--- config.mk ---
export PLATFORM = asap7
export DESIGN_NAME = ym3438_timer_bank
export DESIGN_NICKNAME = d
export VERILOG_FILES = /design/src/rtl/ym3438_timer_bank.sv
export SDC_FILE = /design/constraint.sdc
export NUM_CORES = 1
export LEC_CHECK = 0
export BUFFER_PORTS_ARGS = -buffer_cell BUFx4_ASAP7_75t_R
export CORE_MARGIN = 2.5
export CORE_UTILIZATION = 57
export CORNER = BC
export DETAILED_ROUTE_END_ITERATION = 6
export GPL_TIMING_DRIVEN = 0
export HOLD_SLACK_MARGIN = 6.0
export PLACE_DENSITY = 0.84
export SLEW_MARGIN = 20
export SYNTH_ARGS = -nofsm -noshare
export SYNTH_HDL_FRONTEND = slang
export SYNTH_SLANG_ARGS = --single-unit
--- constraint.sdc ---
# times in ps, capacitances in fF
create_clock -name MCLK -period 310 [get_ports MCLK]
set_input_delay 31 -clock MCLK [delete_from_list [all_inputs] [get_ports MCLK]]
set_output_delay 31 -clock MCLK [all_outputs]
set_load 2 [all_outputs]
--- src/rtl/ym3438_timer_bank.sv ---
// YM3438-style timer bank: N independent prescaled up-counters with
// reload on overflow, one-shot/auto-reload modes and sticky flags.
module ym3438_timer_bank #(
    parameter int NUM_TIMERS = 2,
    parameter int CNT_WIDTH  = 10
) (
    input  logic                            MCLK,
    input  logic                            IC,
    input  logic                            tick,
    input  logic [NUM_TIMERS-1:0]           load,
    input  logic [NUM_TIMERS*CNT_WIDTH-1:0] load_val,
    input  logic [NUM_TIMERS*3-1:0]         pre_shift,
    input  logic [NUM_TIMERS-1:0]           one_shot,
    input  logic [NUM_TIMERS-1:0]           irq_en,
    input  logic [NUM_TIMERS-1:0]           clr_flag,
    output logic [NUM_TIMERS*CNT_WIDTH-1:0] cnt,
    output logic [NUM_TIMERS-1:0]           flag,
    output logic [NUM_TIMERS-1:0]           ovf_pulse,
    output logic                            irq
);

    typedef enum logic [1:0] {
        S_IDLE,
        S_RUN,
        S_HALT
    } state_t;

    for (genvar i = 0; i < NUM_TIMERS; i++) begin : g_tmr
        state_t               st_q;
        logic                 ld_q;
        logic [6:0]           pre_q;
        logic [CNT_WIDTH-1:0] cnt_q;
        logic                 flag_q;
        logic                 ovf_q;

        logic [CNT_WIDTH-1:0] lv;
        logic [2:0]           ps;
        logic [7:0]           lim;
        logic                 rise;
        logic                 stop;
        logic                 adv;
        logic                 step;
        logic                 wrap;
        logic                 set;

        assign lv   = load_val[i*CNT_WIDTH +: CNT_WIDTH];
        assign ps   = pre_shift[i*3 +: 3];
        assign lim  = (8'd1 << ps) - 8'd1;
        assign rise = load[i] & ~ld_q;
        assign stop = ~load[i] & (st_q != S_IDLE);
        // A start in the same cycle as a tick suppresses the count
        assign adv  = load[i] & ~rise & (st_q == S_RUN) & tick;
        assign step = adv & ({1'b0, pre_q} >= lim);
        assign wrap = step & (&cnt_q);
        assign set  = wrap & irq_en[i];

        always_ff @(posedge MCLK or negedge IC) begin
            if (!IC) begin
                st_q   <= S_IDLE;
                ld_q   <= 1'b0;
                pre_q  <= '0;
                cnt_q  <= '0;
                flag_q <= 1'b0;
                ovf_q  <= 1'b0;
            end else begin
                ld_q  <= load[i];
                ovf_q <= wrap;
                if (set) begin
                    flag_q <= 1'b1;
                end else if (clr_flag[i]) begin
                    flag_q <= 1'b0;
                end
                if (rise) begin
                    cnt_q <= lv;
                    pre_q <= '0;
                    st_q  <= S_RUN;
                end else if (stop) begin
                    pre_q <= '0;
                    st_q  <= S_IDLE;
                end else if (adv) begin
                    if (step) begin
                        pre_q <= '0;
                        if (wrap) begin
                            cnt_q <= lv;
                            if (one_shot[i]) begin
                                st_q <= S_HALT;
                            end
                        end else begin
                            cnt_q <= cnt_q + 1'b1;
                        end
                    end else begin
                        pre_q <= pre_q + 7'd1;
                    end
                end
            end
        end

        assign cnt[i*CNT_WIDTH +: CNT_WIDTH] = cnt_q;
        assign flag[i]      = flag_q;
        assign ovf_pulse[i] = ovf_q;
    end

    assign irq = |flag;

endmodule
==> results.yml, run 1 <==
global_routing:
  grt_max_degree: 45
  grt.overflow.total: 0
  track_usage_pct: 6.15
  use_m3_pct: 12.6
  gr-max-usage-layer: "M3"
  grt_pass1_wl_um: 1500
  grtUsagem2_pct: 12.4
  m4_usage_pct: 2.31
  grt_pass1_vias: 3219
power_and_ir_drop:
  power_w: 0.000493
  switching_share_pct: 35.0
  power_leakage_nw: 29.1
  seq_power_share_pct: 39.7
  switchingPower_w: 0.000173
  pwr-share-clk_pct: 23.1
  internal_power_w: 0.000320
  p_comb_share_pct: 37.2
  ir_drop_mv: 2.58
  p_per_area_nw_per_um2: 9230
clocking:
  post-cts-setup-buffers: 0
  cts_tree: "done"
  hold_buffers: 7
  cts-root-buf: "BUFx2"
  cts.clk_slew.worst_paths_ps: 28
  cts_buffer_depth: 2
  cts_resized: 0
  cts.sinks: 44
  cts_made_buffers: 5
  htree_levels: 2
  clk_latency_ps: 40
setup_path:
  cp_cell_sequence: "OR5x1 -> OA211x2 -> OA221x2 -> AO21x2 -> BUFx6f -> OA211x2 -> AOI21x1"
  critPathCaptureType: "flip-flop"
  cp.required_ps: 336
  worst_setup_path_start_kind: "flip-flop"
  crit_start: "g_tmr[0].pre_q[4]$_DFFE_PN0P_"
  r2r-start: "g_tmr[0].pre_q[4]$_DFFE_PN0P_"
  arrival_ps: 283
  r2r_end: "g_tmr[0].cnt_q[1]$_DFFE_PN0P_"
  cp_max_fo: 10
  slowest_delay_ps: 61
  critPathSlowestCell: "DFFASRHQNx1"
  path_class: "reg2reg"
  reg2reg_slack_ps: 53
  reg2reg_depth: 7
  crit_top_cell: "OA211x2"
cells_and_area:
  multi_input_area_sq_um: 22.3
  fin_area_sq_um: 53.5
  seq_area_sq_um: 16.7
  drive_gt1_share_pct: 39.2
  diodes: 0
  nFillCells: 399
  fin_nets: 476
  syn2layout_area_growth_pct: 26.9
floorplanning:
  rows: 31
  boundaryPins: 62
  fp.dieW_um: 13.6
  die_area_sq_um: 185
  core-area_sq_um: 71.4
  start_util_pct: 59.0
  die_h_um: 13.6
route:
  drtPass1Iterations: 4
  via_per_inst: 6.93
  drt_iter0_markers: 110
  wl_per_cell_um: 1.91
  drc: 0
  vias: 3471
  drt_wl_total_um: 956
  postRouteAntennaNets: 0
sta:
  fin_crit_ps: 257
  setup_violations: 0
  rsz0062_at_grt: "no"
  fin_crit_sh_pct: 83.0
  fin_worst_skew_ps: 3.89
  relSlewSlack_pct: 69.6
  hold_viol: 0
  clock.fmax_mhz: 3890
  tns_ps: 0
  tightest_slew_ps: 97.4
  final_max_slew_viol_count: 0
synth:
  synth_warnings: 1
  avgSynthCellArea_sq_um: 0.133
  syn_inst: 318
  ys_ff_latch: 44
  synth.yosys.seq_area_share_pct: 39.6
  ys_types: 35
  syn_area_sq_um: 42.1
place:
  routabilityCongestion: 0.547
  postPlaceCellArea_sq_um: 52.1
  dp_hpwl_um: 748
  io_buffer_count: 61
min_path:
  min_path_type: "in2async"
flow_run:
  max_cap_violations: 0
run_status:
  status: "finished clean"
==> worst max path at each step <==
stage          cells after the start  slack [ps]                       endpoint
6_report                           7          53  g_tmr[0].cnt_q[1]$_DFFE_PN0P_
5_1_grt                            7          50  g_tmr[0].cnt_q[1]$_DFFE_PN0P_
4_1_cts                            7          56  g_tmr[0].cnt_q[1]$_DFFE_PN0P_
3_5_place_dp                       7          60  g_tmr[0].cnt_q[1]$_DFFE_PN0P_
3_3_place_gp                       7          62  g_tmr[0].cnt_q[1]$_DFFE_PN0P_
2_1_floorplan                      7          75  g_tmr[0].cnt_q[1]$_DFFE_PN0P_
==> per-stage QoR <==
step / worst slack (ps) / std cells / util (%) / hold WS (ps)
after floorplan: 74.9 / 361 / - / 14.1
after global placement: 62.2 / 484 / 72.9 / 40.1
after detailed placement: 60.4 / 484 / 72.9 / 40.3
after CTS: 55.6 / 498 / 74.5 / 6.06
after global routing: 49.9 / 501 / 74.8 / 6.18
final: 52.8 / 501 / 74.8 / 5.32
==> power groups by stage <==
stage               logic, W  registers (W)  clock network, W
detailed placement  0.000181       0.000200                 0
global placement    0.000179       0.000199                 0
floorplan           0.000119       0.000196                 0
CTS                 0.000183       0.000195          0.000116
global route        0.000192       0.000197          0.000121
finish              0.000184       0.000196          0.000114
==> cell type report <==
cell class | instances | area share (%)
Buffer | 13 | 2.07
Clock buffer | 7 | 1.25
Tap cell | 62 | 3.38
Inverter | 45 | 3.68
Timing Repair Buffer | 71 | 13.0
Multi-Input combinational cell | 215 | 41.8
Sequential cell | 44 | 31.2
Tie cell | 44 | 3.60
==> cell families after synthesis <==
kind of cell,Yosys count,share of synthesized area (%)
AO/OA/AOI/OAI,98,26.1
XOR/XNOR,4,1.52
buffers and inverters,58,7.30
flip-flops,44,39.6
other,1,0.104
AND/OR/NAND/NOR,113,25.4
==> routing by layer <==
metal	wire (um)	vias up
M7	0	-
M6	0	0
M5	63	4
M4	96	53
M3	467	214
M2	329	1881
M1	-	1319
==> layout by cell type (no fill, tap or decap) <==
master       count
AO22x1           2
OR2x4            1
BUFx2           26
AO21x1          19
INVx1           45
DFFASRHQNx1     44
AOI22x1          2
NOR2x1           6
OR4x1           11
BUFx12           1
AOI21x1         16
OAI22x1          1
XOR2x2           1
OA21x2          18
AO221x2          1
OR5x1            7
AO221x1          1
OR2x2           13
OR3x1           15
OA211x2         21
AND2x2          16
NAND2x1         16
NAND2x2          1
AND4x1           4
AO21x2           4
TIEHIx1         44
XNOR2x2          3
AO32x1           3
OA221x2          1
BUFx6f           2
BUFx3            1
AND5x1           1
AND3x1          18
BUFx4           61
OAI21x1          8
AO211x2          1
NOR3x1           4
==> flip-flops by register name, indices dropped and copies added (netlist names) <==
signal / count
g_tmr.ld_q: 2
g_tmr.flag_q: 2
g_tmr.cnt_q: 20
g_tmr.st_q: 4
g_tmr.pre_q: 14
g_tmr.ovf_q: 2
==> worst max-delay path: cells and delay by family (launching register included) <==
family,cells,cell delay (ps)
flops,1,61
simple gates,1,38
buf+inv,1,20
compound gates,5,121
==> synth_stat cells (all sizes together) <==
cell type,number,area share (%)
OA21,18,4.4
OAI22,1,0.35
XNOR2,3,1.1
AND3,18,3.7
OR5,7,1.9
TIEHI,1,0.10
AO21,23,4.9
AND2,16,3.3
AND4,4,0.97
AND5,1,0.28
AOI21,16,4.4
OR3,15,3.1
XOR2,1,0.38
OR4,11,2.7
OAI21,8,2.2
NOR2,6,1.2
AOI22,2,0.69
AO221,2,0.73
AO22,2,0.62
NAND2,17,3.7
NOR3,4,1.5
BUF,13,2.6
OR2,14,3.0
INV,45,4.7
DFFASRHQN,44,40
OA211,21,5.8
AO211,1,0.55
AO32,3,0.83
OA221,1,0.55
Note: power is estimated with default switching activity, not from simulation.
==> run 2, diff against run 1 <==
ABC_AREA = 1   (was unset)
PLACE_DENSITY = 0.83   (was 0.84)
clock period = 245 ps   (was 310 ps; I/O delays follow)
==> results.yml, run 2 <==
run_status:
  status: "finished clean"
route:
  drt_wl_total_um: 901
  drt_iter0_markers: 64
  via_per_inst: 5.88
  drc: 0
  drtPass1Iterations: 4
  wl_per_cell_um: 1.62
  vias: 3275
  postRouteAntennaNets: 0
clocking:
  cts_buffer_depth: 2
  cts.clk_slew.worst_paths_ps: 33
  cts_tree: "done"
  cts.sinks: 44
  cts-root-buf: "BUFx2"
  cts_made_buffers: 5
  htree_levels: 2
  clk_latency_ps: 42
place:
  dp_hpwl_um: 725
  routabilityCongestion: 0.533
  postPlaceCellArea_sq_um: 56.8
  dp.cells: 519
  io_buffer_count: 59
setup_path:
  crit_start: "g_tmr[0].pre_q[1]$_DFFE_PN0P_"
  cp_cell_sequence: "NOR2x1 -> NAND2x1 -> NOR2x2 -> NOR2x1 -> OAI21x1 -> OAI21x1 -> NAND2x2 -> BUFx4f -> OAI21x1 -> OAI22x1"
  slowest_delay_ps: 54
  r2r-start: "g_tmr[0].pre_q[1]$_DFFE_PN0P_"
  cp_max_fo: 10
  crit_top_cell: "OAI21x1"
  cp.required_ps: 273
  critPathCaptureType: "flip-flop"
  critPathSlowestCell: "DFFASRHQNx1"
  worst_setup_path_start_kind: "flip-flop"
  path_class: "reg2reg"
  arrival_ps: 263
sta:
  fin_worst_skew_ps: 3.93
  fin_crit_sh_pct: 96.1
  hold_viol: 0
  fin_crit_ps: 236
  setup_violations: 0
  rsz0062_at_grt: "no"
  tightest_slew_ps: 68.8
  relSlewSlack_pct: 78.5
  tns_ps: 0
  clock.fmax_mhz: 4250
  final_max_slew_viol_count: 0
global_routing:
  grt.overflow.total: 0
  grt_max_degree: 34
  grt_pass1_vias: 3080
  grt_pass1_wl_um: 1490
  track_usage_pct: 5.72
synth:
  synthSimpleGateAreaFrac_pct: 30.0
  synth-compound-area-share_pct: 21.3
  synth_area_leaders: "DFFASRHQNx1 (35%), OAI21x1 (8.2%), NOR2x1 (7.8%)"
  synth_ff_type: "DFFASRHQNx1"
  avgSynthCellArea_sq_um: 0.133
  synth.yosys.seq_area_share_pct: 35.4
  synth_most_common_cell: "INVx1"
  synth_xor_area_share_pct: 3.07
  syn_area_sq_um: 47.1
  ys_ff_latch: 44
  synthArstFlopShare_pct: 100
  synth_top_area_share_pct: 35.4
  synth_comb_area_leader: "simple AND/OR/NAND/NOR gates"
  ys_types: 34
  synth_fa_ha_area_share_pct: 0
  synth_warnings: 1
  synth_common_cells: "INVx1 (61), DFFASRHQNx1 (44), NOR2x1 (42), NAND2x1 (34), OAI21x1 (33)"
  syn_inst: 353
  yosysTopAreaCell: "DFFASRHQNx1"
cells_and_area:
  nFillCells: 411
  largest_reg_flops: 20
  final_cells: 557
  fin_area_sq_um: 59.8
  syn2layout_area_growth_pct: 27.1
  layout.cells.most_common: "INVx1"
  reg.largest.list: "g_tmr.cnt_q x20, g_tmr.pre_q x14, g_tmr.st_q x4"
  fin_nets: 529
  drive_gt1_share_pct: 33.9
  top_register: "g_tmr.cnt_q"
  diodes: 0
  final_cell_mix: "INVx1 (60), BUFx4 (59), DFFASRHQNx1 (44), TIEHIx1 (44), NOR2x1 (42)"
floorplanning:
  boundaryPins: 62
  rows: 32
  die_h_um: 14.1
  fp.dieW_um: 14.1
  start_util_pct: 60.4
  core-area_sq_um: 77.9
  die_area_sq_um: 198
power_and_ir_drop:
  ir_drop_mv: 3.72
  power_leakage_nw: 31.6
  p_per_area_nw_per_um2: 12600
flow_run:
  max_cap_violations: 0
min_path:
  min_path_type: "in2reg"
  hp-start: "load_val[9]"
==> run 2: cells by family (layout without fill, tap and decap cells) <==
logic type | after synthesis | count (layout)
DFF | 44 | 44
other | 1 | 44
xor gates and xnor gates | 9 | 9
AOI/OAI and AO/OA | 85 | 85
and+or+nand+nor | 131 | 131
buffers and inverters | 83 | 180
==> run 2: path summary, 6_finish.rpt <==
kind	to	slack, ps	depth (start not counted)
worst max register to register	g_tmr[0].cnt_q[2]$_DFFE_PN0P_	9	10
min in group asynchronous	g_tmr[0].pre_q[1]$_DFFE_PN0P_	9	3
worst min-delay path	g_tmr[0].cnt_q[9]$_DFFE_PN0P_	9	4
worst max-delay path	g_tmr[0].cnt_q[2]$_DFFE_PN0P_	9	10
max in group asynchronous	g_tmr[0].cnt_q[4]$_DFFE_PN0P_	184	4
worst min register to register	g_tmr[0].cnt_q[3]$_DFFE_PN0P_	42	1
==> run 2: repair_timing <==
| action | 4_1_cts | 5_1_grt |
|---|---|---|
| setup endpoints to repair | 0 | 13 |
| resized for setup | 0 | 2 |
| setup buffers | 0 | 3 |
| hold buffers | 26 | 1 |
| hold endpoints to repair | 64 | 1 |
==> run 2: worst max-delay path, delay by kind of cell, from the launching register on <==
family,cells,cell delay (ps)
AND/OR/NAND/NOR,5,88
flip-flops,1,54
buffers and inverters,1,27
AO/OA/AOI/OAI,4,48
==> run 2: power by group <==
part           internal [W]  total (W)  switching, W
clock network     0.0000525   0.000149     0.0000969
registers          0.000234   0.000271     0.0000374
logic              0.000160   0.000334      0.000174
==> run 2: layout make-up <==
cell class                      count  area (sq um)  share of cell area [%]
Multi-Input combinational cell    225          25.6                    42.8
Timing Repair Buffer               89          8.25                    13.8
Clock inverter                      2         0.175                   0.292
Clock buffer                        6         0.539                   0.902
Tie cell                           44          1.92                    3.22
Sequential cell                    44          16.7                    27.9
Tap cell                           64          1.87                    3.12
Buffer                             15          1.62                    2.71
Inverter                           68          3.18                    5.31
==> run 2: through the flow <==
stage	hold slack (ps)	worst slack (ps)	utilization, %	power [W]
floorplan	7.60	22.6	-	0.000511
global placement	32.0	7.58	72.9	0.000600
detailed placement	32.0	6.77	72.9	0.000603
CTS	8.11	1.29	76.3	0.000756
global route	7.11	0.303	76.8	0.000782
finish	8.93	9.44	76.8	0.000755
==> run 2: routing by layer <==
layer	wire (um)	track usage (%)
M7	0	0
M6	0	0
M3	427	10.8
M5	51	2.06
M2	318	12.3
M4	104	2.87
